**config.mk**
```make
export PLATFORM = asap7
export DESIGN_NAME = multicycle_controller
export DESIGN_NICKNAME = d
export VERILOG_FILES = /design/src/rtl/multicycle_controller.sv
export SDC_FILE = /design/constraint.sdc
export NUM_CORES = 1
export LEC_CHECK = 0
export ABC_AREA = 1
export BUFFER_PORTS_ARGS = -buffer_cell BUFx2_ASAP7_75t_R
export CAP_MARGIN = 40
export CORE_MARGIN = 2
export CORE_UTILIZATION = 45
export CORNER = BC
export DETAILED_ROUTE_END_ITERATION = 7
export GPL_TIMING_DRIVEN = 1
export HOLD_SLACK_MARGIN = 10.0
export PLACE_DENSITY = 0.78
export SLEW_MARGIN = 10
export SYNTH_ARGS = -nofsm -noshare
export SYNTH_HDL_FRONTEND = slang
export SYNTH_SLANG_ARGS = --single-unit
```
**constraint.sdc**
```tcl
# times in ps, capacitances in fF
create_clock -name clk -period 429 [get_ports clk]
set_input_delay 42.9 -clock clk [delete_from_list [all_inputs] [get_ports clk]]
set_output_delay 42.9 -clock clk [all_outputs]
set_load 3 [all_outputs]
```
**src/rtl/multicycle_controller.sv**
```systemverilog
// Control FSM for the multicycle RV32I datapath: sequences fetch/decode/execute and
// stalls on mem_ready. Define MC_BNE_EN to have the branch state also handle bne.
module multicycle_controller (
  input  logic       clk,
  input  logic       reset,
  input  logic [6:0] op,
  input  logic [2:0] funct3,
  input  logic       funct7b5,
  input  logic       Zero,
  input  logic       mem_ready,
  output logic       PCWrite,
  output logic       AdrSrc,
  output logic       MemWrite,
  output logic       IRWrite,
  output logic       RegWrite,
  output logic [1:0] ResultSrc,
  output logic [1:0] ALUSrcA,
  output logic [1:0] ALUSrcB,
  output logic [1:0] ImmSrc,
  output logic [2:0] ALUControl,
  output logic       illegal,
  output logic [3:0] state
);

  typedef enum logic [3:0] {
    S_FETCH    = 4'd0,
    S_DECODE   = 4'd1,
    S_MEMADR   = 4'd2,
    S_MEMREAD  = 4'd3,
    S_MEMWB    = 4'd4,
    S_MEMWRITE = 4'd5,
    S_EXECUTER = 4'd6,
    S_EXECUTEI = 4'd7,
    S_ALUWB    = 4'd8,
    S_BEQ      = 4'd9,
    S_JAL      = 4'd10
  } state_t;

  localparam logic [6:0] OP_LW   = 7'b0000011;
  localparam logic [6:0] OP_SW   = 7'b0100011;
  localparam logic [6:0] OP_R    = 7'b0110011;
  localparam logic [6:0] OP_I    = 7'b0010011;
  localparam logic [6:0] OP_BEQ  = 7'b1100011;
  localparam logic [6:0] OP_JAL  = 7'b1101111;

  state_t     state_q, state_d;
  logic [1:0] alu_op;
  logic       pc_write_raw, mem_write_raw, ir_write_raw, reg_write_raw, illegal_raw;
  logic       branch_taken;

  always_ff @(posedge clk) begin
    if (!reset) state_q <= S_FETCH;
    else        state_q <= state_d;
  end

`ifdef MC_BNE_EN
  always_comb begin
    case (funct3)
      3'b000:  branch_taken = Zero;
      3'b001:  branch_taken = ~Zero;
      default: branch_taken = 1'b0;
    endcase
  end
`else
  assign branch_taken = Zero;
`endif

  // Raw (pre-reset-gating) outputs and next state; every field defaults to 0.
  always_comb begin
    state_d       = state_q;
    pc_write_raw  = 1'b0;
    AdrSrc        = 1'b0;
    mem_write_raw = 1'b0;
    ir_write_raw  = 1'b0;
    reg_write_raw = 1'b0;
    illegal_raw   = 1'b0;
    ResultSrc     = 2'b00;
    ALUSrcA       = 2'b00;
    ALUSrcB       = 2'b00;
    alu_op        = 2'b00;
    case (state_q)
      S_FETCH: begin
        ALUSrcB      = 2'b10;
        ResultSrc    = 2'b10;
        ir_write_raw = mem_ready;
        pc_write_raw = mem_ready;
        if (mem_ready) state_d = S_DECODE;
      end
      S_DECODE: begin
        ALUSrcA = 2'b01;
        ALUSrcB = 2'b01;
        case (op)
          OP_LW, OP_SW: state_d = S_MEMADR;
          OP_R:         state_d = S_EXECUTER;
          OP_I:         state_d = S_EXECUTEI;
          OP_BEQ:       state_d = S_BEQ;
          OP_JAL:       state_d = S_JAL;
          default: begin
            state_d     = S_FETCH;
            illegal_raw = 1'b1;
          end
        endcase
      end
      S_MEMADR: begin
        ALUSrcA = 2'b10;
        ALUSrcB = 2'b01;
        state_d = (op == OP_LW) ? S_MEMREAD : S_MEMWRITE;
      end
      S_MEMREAD: begin
        AdrSrc = 1'b1;
        if (mem_ready) state_d = S_MEMWB;
      end
      S_MEMWB: begin
        ResultSrc     = 2'b01;
        reg_write_raw = 1'b1;
        state_d       = S_FETCH;
      end
      S_MEMWRITE: begin
        AdrSrc        = 1'b1;
        mem_write_raw = 1'b1;
        if (mem_ready) state_d = S_FETCH;
      end
      S_EXECUTER: begin
        ALUSrcA = 2'b10;
        alu_op  = 2'b10;
        state_d = S_ALUWB;
      end
      S_EXECUTEI: begin
        ALUSrcA = 2'b10;
        ALUSrcB = 2'b01;
        alu_op  = 2'b10;
        state_d = S_ALUWB;
      end
      S_ALUWB: begin
        reg_write_raw = 1'b1;
        state_d       = S_FETCH;
      end
      S_BEQ: begin
        ALUSrcA      = 2'b10;
        alu_op       = 2'b01;
        pc_write_raw = branch_taken;
        state_d      = S_FETCH;
      end
      S_JAL: begin
        ALUSrcA      = 2'b01;
        ALUSrcB      = 2'b10;
        pc_write_raw = 1'b1;
        state_d      = S_ALUWB;
      end
      default: state_d = S_FETCH;
    endcase
  end

  always_comb begin
    case (op)
      OP_SW:   ImmSrc = 2'b01;
      OP_BEQ:  ImmSrc = 2'b10;
      OP_JAL:  ImmSrc = 2'b11;
      default: ImmSrc = 2'b00;
    endcase
  end

  always_comb begin
    case (alu_op)
      2'b00: ALUControl = 3'b000;
      2'b01: ALUControl = 3'b001;
      default: begin
        case (funct3)
          3'b000:  ALUControl = (op[5] & funct7b5) ? 3'b001 : 3'b000;
          3'b010:  ALUControl = 3'b101;
          3'b110:  ALUControl = 3'b011;
          3'b111:  ALUControl = 3'b010;
          default: ALUControl = 3'b000;
        endcase
      end
    endcase
  end

  // Reset cycle suppresses every side effect, including an in-flight store.
  assign PCWrite  = reset & pc_write_raw;
  assign MemWrite = reset & mem_write_raw;
  assign IRWrite  = reset & ir_write_raw;
  assign RegWrite = reset & reg_write_raw;
  assign illegal  = reset & illegal_raw;
  assign state    = state_q;

endmodule

```
Word-level counts from Yosys, hierarchy flattened

Cells that the tools add are included.

Register bits: 4
Bits of input ports: 15
Output and inout port bits: 21
Word-level logic and storage cells: 65

Equal/unequal tests: 23
Muxes and demuxes: 21
Bitwise operators: 6
Reductions and logical operators: 14

Operators with widths:

| cell                                           | count |
|---|---|
| case mux 4 bit (6 select lines)                | 1 |
| case mux 4 bit (5 select lines)                | 1 |
| == test 4 x 3 -> 1 bit (second input constant) | 4 |
| case mux 2 bit (2 select lines)                | 4 |
| == test 7 x 6 -> 1 bit (second input constant) | 2 |
| == test 7 bit (second input constant)          | 2 |
| == test 4 bit (second input constant)          | 3 |
| 2-to-1 mux 4 bit                               | 3 |
| case mux 3 bit (4 select lines)                | 1 |
| OR reduction 2 bit                             | 6 |
| == test 4 x 2 -> 1 bit (second input constant) | 2 |
| == test 7 x 2 -> 1 bit (second input constant) | 1 |
| == test 7 x 5 -> 1 bit (second input constant) | 1 |
| 2-to-1 mux 1 bit                               | 7 |
| AND 1 bit                                      | 6 |
| == test 3 bit (second input constant)          | 2 |
| inequality test 2 bit (second input constant)  | 3 |
| case mux 2 bit (3 select lines)                | 1 |
| case mux 3 bit (2 select lines)                | 1 |
| OR reduction 3 bit                             | 2 |
| OR reduction 6 bit                             | 1 |
| == test 4 x 1 -> 1 bit (second input constant) | 1 |
| logical NOT 4 bit                              | 1 |
| OR reduction 4 bit                             | 1 |
| 7 further kinds                                | 7 |

Logic depth before layout (Yosys ltp)

Gate-level depths: netlist of run 1.

Word-level depth: 5
Mapped depth: 8
Mapped depth without buffers: 8

Worst setup path before layout of run 1

No wires, ideal clock.

Kind: flip-flop to output port
Start point: reg state_q[1], in the netlist state[1]
End point: out PCWrite
Arrival: 143.8 ps
Required time: 386.1 ps
Path slack: 242.3 ps
Cell stages (with the launch flop): 5
Buffers on the path: 0
Path through: DFFHQNx1 AND2x2 AND2x2 AND3x1 AO21x1

Longest elaborated chain between the ends: 3
Elaborated cells on any way between the ends: 5
Classes of those cells: 2 x eq/ne; 1 x mux; 1 x bitwise; 1 x reduce/logical

RTL lines:

| what                                                      | line | text |
|---|---|---|
| start: declaration                                        | 46   | `state_t state_q, state_d;` |
| start signal: assignment                                  | 53   | `else state_q <= state_d;` |
| == test 4 bit / logical NOT 4 bit (equally long branches) | 81   | `case (state_q)` |
| case mux 1 bit (3 select lines) (*)                       | 81   |  |
| AND 1 bit (*)                                             | 180  | `assign PCWrite = reset & pc_write_raw;` |
| end: declaration                                          | 11   | `output logic PCWrite,` |

Mark *: on every way between the ends. The rest lies on a longest branch, timed or not.

Worst setup path after layout of run 1

Start point: reg state_q[2], in the netlist state[2]
End point: out PCWrite

Same word-level chain as after synthesis.

==> results of run 1 <==
[per-layer routing]
metal	routed length (µm)	track usage, %	part of all wire, %	vias up
M1	-	-	-	371
M2	85	8.43	35	428
M3	104	7.80	43	55
M4	36	2.29	15	15
M5	13	1.96	5.4	0
M6	0	0	0	0
M7	0	0	0	-
[worst reg2reg max path, delay by kind of cell (launching register included)]
family / cells / stage delay, ps
simple gates: 3 / 49
flops: 1 / 52
compound gates: 2 / 25
buf+inv: 2 / 31
[per-stage QoR]
stage / power (mW) / utilization, % / instance area [µm²] / std cells
floorplan: 0.0627 / - / 9.13 / 93
global placement: 0.0787 / 65.5 / 12.5 / 159
detailed placement: 0.0791 / 65.5 / 12.5 / 159
CTS: 0.0935 / 66.7 / 12.8 / 162
global route: 0.0965 / 66.7 / 12.8 / 162
finish: 0.0925 / 66.7 / 12.8 / 162
[layout by cell type (no fill, tap or decap), drive strengths merged]
| master | netlist | final |
|---|---|---|
| AND2 | 8 | 8 |
| AND3 | 10 | 10 |
| AO21 | 3 | 3 |
| AO221 | 1 | 1 |
| AO32 | 1 | 1 |
| AOI21 | 5 | 5 |
| BUF | 1 | 38 |
| DFFHQN | 4 | 4 |
| INV | 18 | 18 |
| NAND2 | 16 | 16 |
| NAND3 | 1 | 1 |
| NOR2 | 14 | 14 |
| OA21 | 1 | 1 |
| OA211 | 1 | 1 |
| OAI21 | 7 | 7 |
| OR3 | 2 | 2 |
[final cells by class]
class / count / area, µm²
Sequential cell: 4 / 1.17
Timing Repair Buffer: 35 / 2.55
Clock buffer: 3 / 0.219
Inverter: 18 / 0.919
Tap cell: 32 / 0.933
Multi-Input combinational cell: 70 / 6.97
Fill cell: 113 / 6.37
[report_power, final]
part           internal, mW  switching [mW]
clock network       0.00918         0.00519
logic                0.0236          0.0343
registers            0.0169         0.00332
[cell families (layout without fill, tap and decap cells)]
| kind of cell | after synthesis | in the layout | synth area share [%] |
|---|---|---|---|
| compound gates | 19 | 19 | 23.5 |
| buf+inv | 19 | 56 | 10.9 |
| flops | 4 | 4 | 12.8 |
| simple gates | 51 | 51 | 52.9 |
[cell usage after synthesis, drive strengths merged, types with 2 or more instances]
master,number
AOI21,5
INV,18
NOR2,14
OAI21,7
AO21,3
NAND2,16
AND3,10
AND2,8
OR3,2
DFFHQN,4
[worst min-delay path by stage]
stage                     startpoint  endpoint  cells after the start
after floorplan                op[5]  state[0]                      2
after global placement      state[1]  state[1]                      3
after detailed placement    state[1]  state[1]                      3
after CTS                      reset  state[1]                      3
after global routing           reset  state[1]                      3
final                          reset  state[0]                      3
==> metrics.md, run 1 <==
| Metric | Value |
|---|---|
| Number of detailed-routing iterations run before antenna repair | 4 |
| Endpoint of the worst register-to-register path | state[0] |
| Port-buffer cells | 35 |
| Share of flip-flops with an asynchronous set or reset | 0% |
| CTS clk-pin slew, worst paths | about 6.8 ps |
| Register-to-register setup slack | between 200 and 300 ps |
| Slack of the critical path | 209 ps |
| Peak supply drop | 2.34 mV |
| Antenna diode count | 0 |
| R2R Path Start | state[1] |
| Most frequent cell on the critical path | AO21x1 |
| Max Root-Sink Buffers | 2 |
| Placement-stage worst setup slack | between 200 and 250 ps |
| Hold-fix buffer count after cts | 0 |
| Number of rows in the core area | 16 |
| Area of the core | between 15 and 20 µm² |
| Path category of the worst min-delay check | primary input to register |
| Critical path buffer and inverter count | 2 |
| Post-synth top area share | around 13% |
| Arrival time at the worst endpoint | around 180 ps |
| Final number of hold-violating endpoints | 0 |
| # nets final | roughly 150 |
| Critical-path maximum fanout | 4 |
| DRC violation count after routing | 0 |
| Capturing element of the worst setup path | PCWrite |
| Clock network latency to the later pin of the worst-skew pair | 25 ps |
| Cell depth of the worst setup path | 6 |
| RSZ-0062 raised after global routing | false |
| Fraction of layout cells with a size suffix above 1 | 43.8% |
| Type of element capturing the critical path | output pin |
| Initial standard-cell utilization of the core | a little under half |
| Critical path launch point | state[2] |
| Routed vias/inst | approximately 5.4 |
| Global-route wire length before repair | 380 µm |
| Wire length per cell after detailed routing | between 1 and 1.5 µm |
| Total detailed-routing wirelength | approximately 240 µm |
| Clk root buf | BUFx2 |
| Die boundary height | 8.50 µm |
| Transition time at the pin with the least slew margin | 44.2 ps |
| Start-to-end type of the worst setup path | register to output pin |
| Endpoint required time on the critical path | between 300 and 400 ps |
| Count of buffers added by post-CTS timing repair for setup | 0 |
| Die span in x | 8.50 µm |
| Highest clock rate | 4550 MHz |
| Final clock skew | around 0.72 ps |
| Placed wire-length estimate after detailed placement | approximately 220 µm |
| Final number of max-transition violations | 0 |
| CP max-delay cell | DFFHQNx1 |
| Leftover overflow at the end of global routing | 0 |
| CP startpoint kind | register |
| GRT Overall Usage | approximately 4.2% |
| Cells on worst reg2reg path | 7 |
| Minimum period implied by the final worst setup slack | about 220 ps |
| Die Outline Area | between 70 and 80 µm² |
| Violation count after the first detailed-route iteration | 13 |
| Vias in the first global route | between 800 and 900 |
| Top area cells in the synthesized netlist | NAND2x1 13%, DFFHQNx1 13%, NOR2x1 12% |
| Post-synthesis area per instance | 0.0981 µm² |
| Sequence of cells on the critical path | INVx2 > NOR2x1 > AND2x2 > AO21x1 > AO21x1 > BUFx2 |
| Dominant cell type by area after synthesis | NAND2x1 |
| Synthesis-stage register bit count | 4 |
| Post-route ant nets | 0 |
| Most used flip-flop cell after synthesis | DFFHQNx1 |
| Final count of negative-setup-slack endpoints | 0 |
| Deepest level of the CTS H-tree | 1 |
| Stage delay of the slowest cell on the critical path | 50 ps |
| Total CTS buffers | 3 |
| Tightest hold margin | roughly 38 ps |
| Number of placed I/O pins | 36 |
| Portion of the post-synthesis area used by sequential elements | 12.8% |
| Yosys Warn Count | 1 |
| Portion of the clock cycle consumed by the worst path in the final layout | approximately half |
| Clock sink total | 4 |
| Cells after synthesis | between 90 and 100 |
| Remaining max-slew budget at the tightest pin | ~86% |
| Post-CTS sizing | 0 |
| Post-synthesis to final-layout area growth | 39.8% |
| Sum of negative setup slack | 0 ps |
| Number of unique standard cell types used by synthesis | 22 |
| Status | complete, no violations |
| Max_cap viols | 0 |
| Clock tree from TritonCTS | done |
| Final estimated routing congestion in global placement | approximately 0.55 |
| Max FFs per register | 4 |
| Cell area after technology mapping | approximately 9.1 µm² |
| Gate family responsible for the most delay along the worst path | flip-flops |
| Ratio of total power to cell area | around 7300 nW/µm² |
| Synthesized Nets | ~110 |
| Pin count of the biggest net entering global routing | 8 |
| Static power due to leakage | 8.17 nW |
| Via total after detailed routing | slightly below 900 |
(Power assumes the default switching activity.)
==> run 2, diff against run 1 <==
--- a/config.mk
+++ b/config.mk
@@ -5,16 +5,16 @@
 export SDC_FILE = /design/constraint.sdc
 export NUM_CORES = 1
 export LEC_CHECK = 0
-export ABC_AREA = 1
+export ABC_AREA = 0
 export BUFFER_PORTS_ARGS = -buffer_cell BUFx2_ASAP7_75t_R
 export CAP_MARGIN = 40
 export CORE_MARGIN = 2
-export CORE_UTILIZATION = 45
+export CORE_UTILIZATION = 43
 export CORNER = BC
 export DETAILED_ROUTE_END_ITERATION = 7
 export GPL_TIMING_DRIVEN = 1
 export HOLD_SLACK_MARGIN = 10.0
-export PLACE_DENSITY = 0.78
+export PLACE_DENSITY = 0.77
 export SLEW_MARGIN = 10
 export SYNTH_ARGS = -nofsm -noshare
 export SYNTH_HDL_FRONTEND = slang
==> constraint.sdc (replaced) <==
# times in ps, capacitances in fF
create_clock -name clk -period 180 [get_ports clk]
set_input_delay 18 -clock clk [delete_from_list [all_inputs] [get_ports clk]]
set_output_delay 18 -clock clk [all_outputs]
set_load 3 [all_outputs]
==> metrics.md, run 2 <==
| Metric | Value |
|---|---|
| Status | finished, violations left |
| Failing checks | negative setup slack |
| Final clock skew | 1.33 ps (+0.607 ps) |
| Most frequent cells after synthesis | 15 x AND3x1, 9 x AND2x2, 9 x AND4x1 |
| Leftover overflow at the end of global routing | 0 (unchanged) |
| Sequence of cells on the critical path | INVx2 > AND3x4 > OA211x2 > AO21x1 > BUFx3 |
| Static power due to leakage | 10.9 nW (+34%) |
| Peak supply drop | 9.19 mV (+290%) |
| Die span in x | 8.84 µm (+4.0%) |
| Synthesis-stage register bit count | 4 (unchanged) |
| # nets final | 162 (+10%) |
| Post-route ant nets | 0 (unchanged) |
| Leading cell type in the layout, fill and taps excluded | BUFx2 |
| Vias in the first global route | 1077 (+28%) |
| Critical-path maximum fanout | 7 (+3) |
| Minimum period implied by the final worst setup slack | approximately 180 ps |
| Cell Int Power | 199 µW (+300%) |
| Yosys Warn Count | 1 (unchanged) |
| Wire length per cell after detailed routing | 1.70 µm (+15%) |
| Path category of the worst min-delay check | primary input to register |
| Post-synthesis area per instance | 0.103 µm² (+4.9%) |
| Sequential share of power | 15.3% (-6.6 points) |
| Cell area after technology mapping | 10.1 µm² (+11%) |
| Cell Count, Final, Fillers Out | 179 (+10%) |
| Placement-stage worst setup slack | 15.1 ps (-204 ps) |
| Most instantiated library cell after synthesis | AND3x1 |
| DRC violation count after routing | 0 (unchanged) |
| CP max-delay cell | DFFHQNx2 |
| Arrival time at the worst endpoint | 164 ps (-13 ps) |
| Area of the core | 21.8 µm² (+14%) |
| Reported net switching power | 151 µW (+250%) |
| Port-buffer cells | 35 (unchanged) |
| Gate family responsible for the most delay along the worst path | flip-flops |
| Via total after detailed routing | 1118 (+29%) |
| Hold-fix buffer count after cts | 0 (unchanged) |
| Max Root-Sink Buffers | 2 (unchanged) |
| Routed vias/inst | 6.25 (+16%) |
| Max_cap viols | 0 (unchanged) |
| Most used flip-flop cell after synthesis | DFFHQNx1 |
| R2R Path Start | state[1] |
| Portion of total power attributed to the clock network | 10.2% (-5.3 points) |
| Antenna diode count | 0 (unchanged) |
| CTS clk-pin slew, worst paths | 8 ps (about the same) |
| Slack of the critical path | -2.09 ps (-211 ps) |
| Placed instance area | 13.6 µm² (+8.7%) |
| Placed cell count | 168 (+5.7%) |
| Total CTS buffers | 3 (unchanged) |
| Remaining max-slew budget at the tightest pin | 89.9% (+3.7 points) |
| Final number of hold-violating endpoints | 0 (unchanged) |
| Clock tree from TritonCTS | done |
| Final number of max-transition violations | 0 (unchanged) |
| Highest clock rate | 5490 MHz |
| Critical path buffer and inverter count | 2 (unchanged) |
| Final estimated routing congestion in global placement | 0.496 (-9.6%) |
| Number of placed I/O pins | 36 (unchanged) |
| Clk root buf | BUFx2 |
| Final instance area | 14.9 µm² (+16%) |
| Critical path launch point | state[1] |
| Number of unique standard cell types used by synthesis | 28 (+27%) |
| Die Outline Area | 78.2 µm² (+8.2%) |
| Endpoint required time on the critical path | 162 ps (-224 ps) |
| Transition time at the pin with the least slew margin | 32.3 ps (-11.9 ps) |
| Post-synth top area share | 13.0% (-0.41 points) |
| Initial standard-cell utilization of the core | 46.3% (-1.5 points) |
| Top area cells in the synthesized netlist | AND3x1 13%, DFFHQNx1 12%, AND4x1 9.1% |
| Global-route wire length before repair | 491 µm (+29%) |
| Stage delay of the slowest cell on the critical path | 52 ps (+2 ps) |
| Cells after synthesis | 98 (+5.4%) |
| Start-to-end type of the worst setup path | register to output pin |
| Final count of negative-setup-slack endpoints | 2 (+2) |
| Clock sink total | 4 (unchanged) |
| Max FFs per register | 4 (unchanged) |
| Portion of the post-synthesis area used by sequential elements | 11.6% (-1.2 points) |
| Fraction of layout cells with a size suffix above 1 | 60.0% (+16 points) |
| Synthesized Nets | 113 (+4.6%) |
| Placed wire-length estimate after detailed placement | 245 µm (+9.9%) |
| Share of flip-flops with an asynchronous set or reset | 0% (unchanged) |
| CP startpoint kind | register |
| Dominant cell type by area after synthesis | AND3x1 |
| Pin count of the biggest net entering global routing | 11 (+3) |
| Deepest level of the CTS H-tree | 1 (unchanged) |
| GRT Overall Usage | 4.67% (+0.49 points) |
| Source of the worst hold timing path | reset |
| Portion of the clock cycle consumed by the worst path in the final layout | 101% |
| Violation count after the first detailed-route iteration | 23 (+10) |
| Total detailed-routing wirelength | 305 µm (+27%) |
| RSZ-0062 raised after global routing | true |
| Ratio of total power to cell area | 23600 nW/µm² (+230%) |
| Number of rows in the core area | 17 (+1) |
| Comb pwr share | 74.5% (+12 points) |
| Post-synthesis to final-layout area growth | 47.3% |
| Type of element capturing the critical path | output pin |
| Clock network latency to the later pin of the worst-skew pair | 26 ps (about the same) |
| Sum of negative setup slack | -3.09 ps (-3.09 ps) |
| Top library cells by usage in the layout, fill and taps aside | 38 x BUFx2, 14 x AND3x1, 13 x BUFx3 |
| Number of detailed-routing iterations run before antenna repair | 2 (-2) |
| Switching part of the total power | 43.2% (-3.1 points) |
| Die boundary height | 8.84 µm (+4.0%) |
## run 2: worst paths after layout
check	to	slack [ps]	depth (start not counted)
worst min-delay path	state[3]	27	3
worst max register to register	state[2]	9	6
worst max-delay path	ALUControl[0]	-2	5
worst min register to register	state[0]	91	3
## run 2: power groups by stage
stage	combinational, mW	clock (mW)	sequential (mW)
4_1_cts	0.249	0.0355	0.0530
5_1_grt	0.272	0.0375	0.0541
3_3_place_gp	0.235	0	0.0534
6_report	0.261	0.0357	0.0536
2_1_floorplan	0.181	0	0.0507
3_5_place_dp	0.236	0	0.0535
## run 2: logic make-up after synthesis
family,share of synthesized area [%]
and+or+nand+nor,48.6
AOI/OAI and AO/OA,23.0
DFF,11.6
buffers and inverters,12.0
xor gates and xnor gates,4.91
## run 2: stage by stage
| stage | utilization [%] | power [mW] | hold slack, ps |
|---|---|---|---|
| 6_report | 68.1 | 0.351 | 27.2 |
| 3_3_place_gp | 62.5 | 0.288 | 52.2 |
| 3_5_place_dp | 62.5 | 0.290 | 52.3 |
| 4_1_cts | 65.8 | 0.337 | 26.7 |
| 2_1_floorplan | - | 0.231 | 28.6 |
| 5_1_grt | 68.1 | 0.364 | 27.1 |
## run 2: what timing repair did
| action | CTS | global route |
|---|---|---|
| pin swaps | 1 | 2 |
| resized for setup | 5 | 6 |
| setup endpoints to repair | 9 | 6 |
| setup buffers | 5 | 3 |
## run 2: per-layer routing
metal / track usage [%] / routed length (µm) / vias to the layer above
M7: 0 / 0 / -
M6: 0 / 0 / 0
M5: 2.39 / 26 / 0
M4: 1.89 / 32 / 22
M3: 9.87 / 144 / 79
M2: 8.42 / 102 / 562
M1: - / - / 455
## run 2: cell type report
| type | count | area, µm² |
|---|---|---|
| repair buffers | 50 | 3.95 |
| inverters | 11 | 0.598 |
| well taps | 34 | 0.991 |
| clock buffers | 3 | 0.219 |
| fillers | 144 | 6.95 |
| flip-flops and latches | 4 | 1.21 |
| multi-input cells | 77 | 7.89 |
## run 2: worst min-delay path, cell delays in order
cell	delay, ps
BUFx2	17
OA21x2	15
OA21x2	11
==> run 3, diff against run 2 <==
--- a/config.mk
+++ b/config.mk
@@ -14,7 +14,7 @@
 export DETAILED_ROUTE_END_ITERATION = 7
 export GPL_TIMING_DRIVEN = 1
 export HOLD_SLACK_MARGIN = 10.0
-export PLACE_DENSITY = 0.77
+export PLACE_DENSITY = 0.79
 export SLEW_MARGIN = 10
 export SYNTH_ARGS = -nofsm -noshare
 export SYNTH_HDL_FRONTEND = slang
==> metrics.md, run 3 (synthesized netlist as in run 2, its figures left out) <==
| Metric | Value |
|---|---|
| Stage delay of the slowest cell on the critical path | 37 ps (-14 ps) |
| Type of element capturing the critical path | output pin |
| Port-buffer cells | 35 (unchanged) |
| CP max-delay cell | DFFHQNx1 |
| Pin count of the biggest net entering global routing | 11 (unchanged) |
| Max_cap viols | 0 (unchanged) |
| Final clock skew | 1.52 ps (+0.190 ps) |
| Portion of the clock cycle consumed by the worst path in the final layout | 101% (+0.24 points) |
| Total CTS buffers | 3 (unchanged) |
| Clock sink total | 4 (unchanged) |
| Vias in the first global route | 1116 (+3.6%) |
| Routed vias/inst | 6.39 (+2.3%) |
| Placed cell count | 167 (-0.60%) |
| Clk root buf | BUFx2 |
| Reported net switching power | 160 µW (+5.6%) |
| M2 Wirelength | 110 µm (+7.8%) |
| Comb pwr share | 77.0% (+2.5 points) |
| Portion of total power attributed to the clock network | 9.4% (-0.8 points) |
| Minimum period implied by the final worst setup slack | 183 ps (+0.430 ps) |
| Remaining max-slew budget at the tightest pin | 89.5% (-0.36 points) |
| M3 routed wirelength | 162 µm (+13%) |
| GRT Overall Usage | 5.09% (+0.42 points) |
| Global-route wire length before repair | 521 µm (+6.1%) |
| Gate family responsible for the most delay along the worst path | compound AO/OA/AOI/OAI gates |
| Number of placed I/O pins | 36 (unchanged) |
| CTS clk-pin slew, worst paths | 8 ps (about the same) |
| Slack of the critical path | -2.52 ps (-0.430 ps) |
| Leftover overflow at the end of global routing | 0 (unchanged) |
| Path category of the worst min-delay check | primary input to register |
| Arrival time at the worst endpoint | 165 ps (about the same) |
| Placed wire-length estimate after detailed placement | 247 µm (+0.73%) |
| Final number of max-transition violations | 0 (unchanged) |
| Failing checks | negative setup slack |
| Number of filler instances in the final layout | 126 (-13%) |
| Cell Count, Final, Fillers Out | 188 (+5.0%) |
| Fraction of layout cells with a size suffix above 1 | 61.7% (+1.7 points) |
| Number of detailed-routing iterations run before antenna repair | 4 (+2) |
| Status | finished, violations left |
| Post-route ant nets | 0 (unchanged) |
| Final total power | 382 µW (+9.0%) |
| Leading cell type in the layout, fill and taps excluded | BUFx2 |
| Tightest hold margin | 26.7 ps (-0.406 ps) |
| Final number of hold-violating endpoints | 0 (unchanged) |
| Clock network latency to the later pin of the worst-skew pair | 26 ps (about the same) |
| Initial standard-cell utilization of the core | 46.3% (unchanged) |
| Peak supply drop | 7.87 mV (-14%) |
| Final instance area | 16.0 µm² (+7.7%) |
| Multi-input gate area | 7.89 µm² (unchanged) |
| Start-to-end type of the worst setup path | register to output pin |
| Highest clock rate | 5480 MHz (-0.24%) |
| Sequential share of power | 13.6% (-1.7 points) |
| Endpoint required time on the critical path | 162 ps (about the same) |
| Critical path buffer and inverter count | 3 (+1) |
| Max FFs per register | 4 (unchanged) |
| Number of rows in the core area | 17 (unchanged) |
| Deepest level of the CTS H-tree | 1 (unchanged) |
| Final count of negative-setup-slack endpoints | 1 (-1) |
| Antenna diode count | 0 (unchanged) |
| Max Root-Sink Buffers | 2 (unchanged) |
| Post-synthesis to final-layout area growth | 58.5% |
| RSZ-0062 raised after global routing | true |
| Total detailed-routing wirelength | 331 µm (+8.5%) |
| Placed instance area | 13.5 µm² (-0.64%) |
| Static power due to leakage | 12.6 nW (+16%) |
| # nets final | 171 (+5.6%) |
| DRC violation count after routing | 0 (unchanged) |
| Length of routed M4 wiring | 38 µm (+19%) |
| Final Core Density | 73.3% (+5.2 points) |
| Cell Int Power | 222 µW (+12%) |
| Die Outline Area | 78.2 µm² (unchanged) |
| Sequence of cells on the critical path | BUFx6f > INVx2 > AND3x4 > OA211x2 > AO21x1 > BUFx3 |
| Switching part of the total power | 41.8% (-1.4 points) |
| Clock tree from TritonCTS | done |
| Register Area | 1.20 µm² (-1.2%) |
| Critical-path maximum fanout | 8 (+1) |
| Die boundary height | 8.84 µm (unchanged) |
| Top library cells by usage in the layout, fill and taps aside | 33 x BUFx2, 22 x BUFx3, 14 x AND3x1 |
| Wire length per cell after detailed routing | 1.76 µm (+3.3%) |
| Ratio of total power to cell area | 23900 nW/µm² (+1.3%) |
| Via total after detailed routing | 1201 (+7.4%) |
| Area of the core | 21.8 µm² (unchanged) |
| Transition time at the pin with the least slew margin | 33.5 ps (+1.15 ps) |
| Violation count after the first detailed-route iteration | 16 (-30%) |
| Final estimated routing congestion in global placement | 0.511 (+3.1%) |
| Die span in x | 8.84 µm (unchanged) |
| CP startpoint kind | register |
-- run 3: power groups by stage --
stage / Combinational, mW / Clock (mW) / Sequential [mW]
after floorplan: 0.181 / 0 / 0.0507
after global placement: 0.233 / 0 / 0.0521
after detailed placement: 0.234 / 0 / 0.0523
after CTS: 0.263 / 0.0362 / 0.0524
after global routing: 0.305 / 0.0388 / 0.0521
final: 0.294 / 0.0361 / 0.0518
-- run 3: timing repair --
action | CTS | global route
setup endpoints to repair | 9 | 8
setup buffers | 10 | 7
endpoints found under the hold margin | 0 | 0
gates resized for setup | 12 | 7
pin swaps | 1 | 3
hold buffers | 0 | 0
gates cloned | 1 | 0
-- run 3: worst paths after layout --
kind | from | to | cells after the start | slack, ps
worst min register to register | state[1] | state[3] | 4 | 89
worst min-delay path | reset | state[3] | 3 | 27
worst max register to register | state[2] | state[1] | 7 | 8
worst max-delay path | state[1] | ALUControl[0] | 6 | -3
-- run 3: metal layers --
metal | vias up | GRT usage (%) | share of wire, %
M7 | - | 0 | 0
M6 | 0 | 0 | 0
M5 | 0 | 2.55 | 6.0
M4 | 20 | 2.05 | 11
M3 | 89 | 10.7 | 49
M2 | 619 | 9.31 | 33
M1 | 473 | - | -
-- run 3: cell type report --
type / instances / area share [%]
clock buffer: 3 / 1.37
inverter: 11 / 3.74
multi-input combinational: 77 / 49.3
sequential: 4 / 7.47
tap: 34 / 6.20
timing repair buffer: 59 / 31.9
-- run 3: through the flow --
stage	setup slack, ps	setup TNS (ps)
after detailed placement	13.2	0
after CTS	-1.73	-1.73
final	-2.52	-2.52
after floorplan	17.4	0
after global placement	15.7	0
after global routing	-6.18	-20.5
-- run 3: worst min-delay path, cell delays in order --
cell    delay, ps
BUFx2          17
OA21x2         15
OA21x2         11
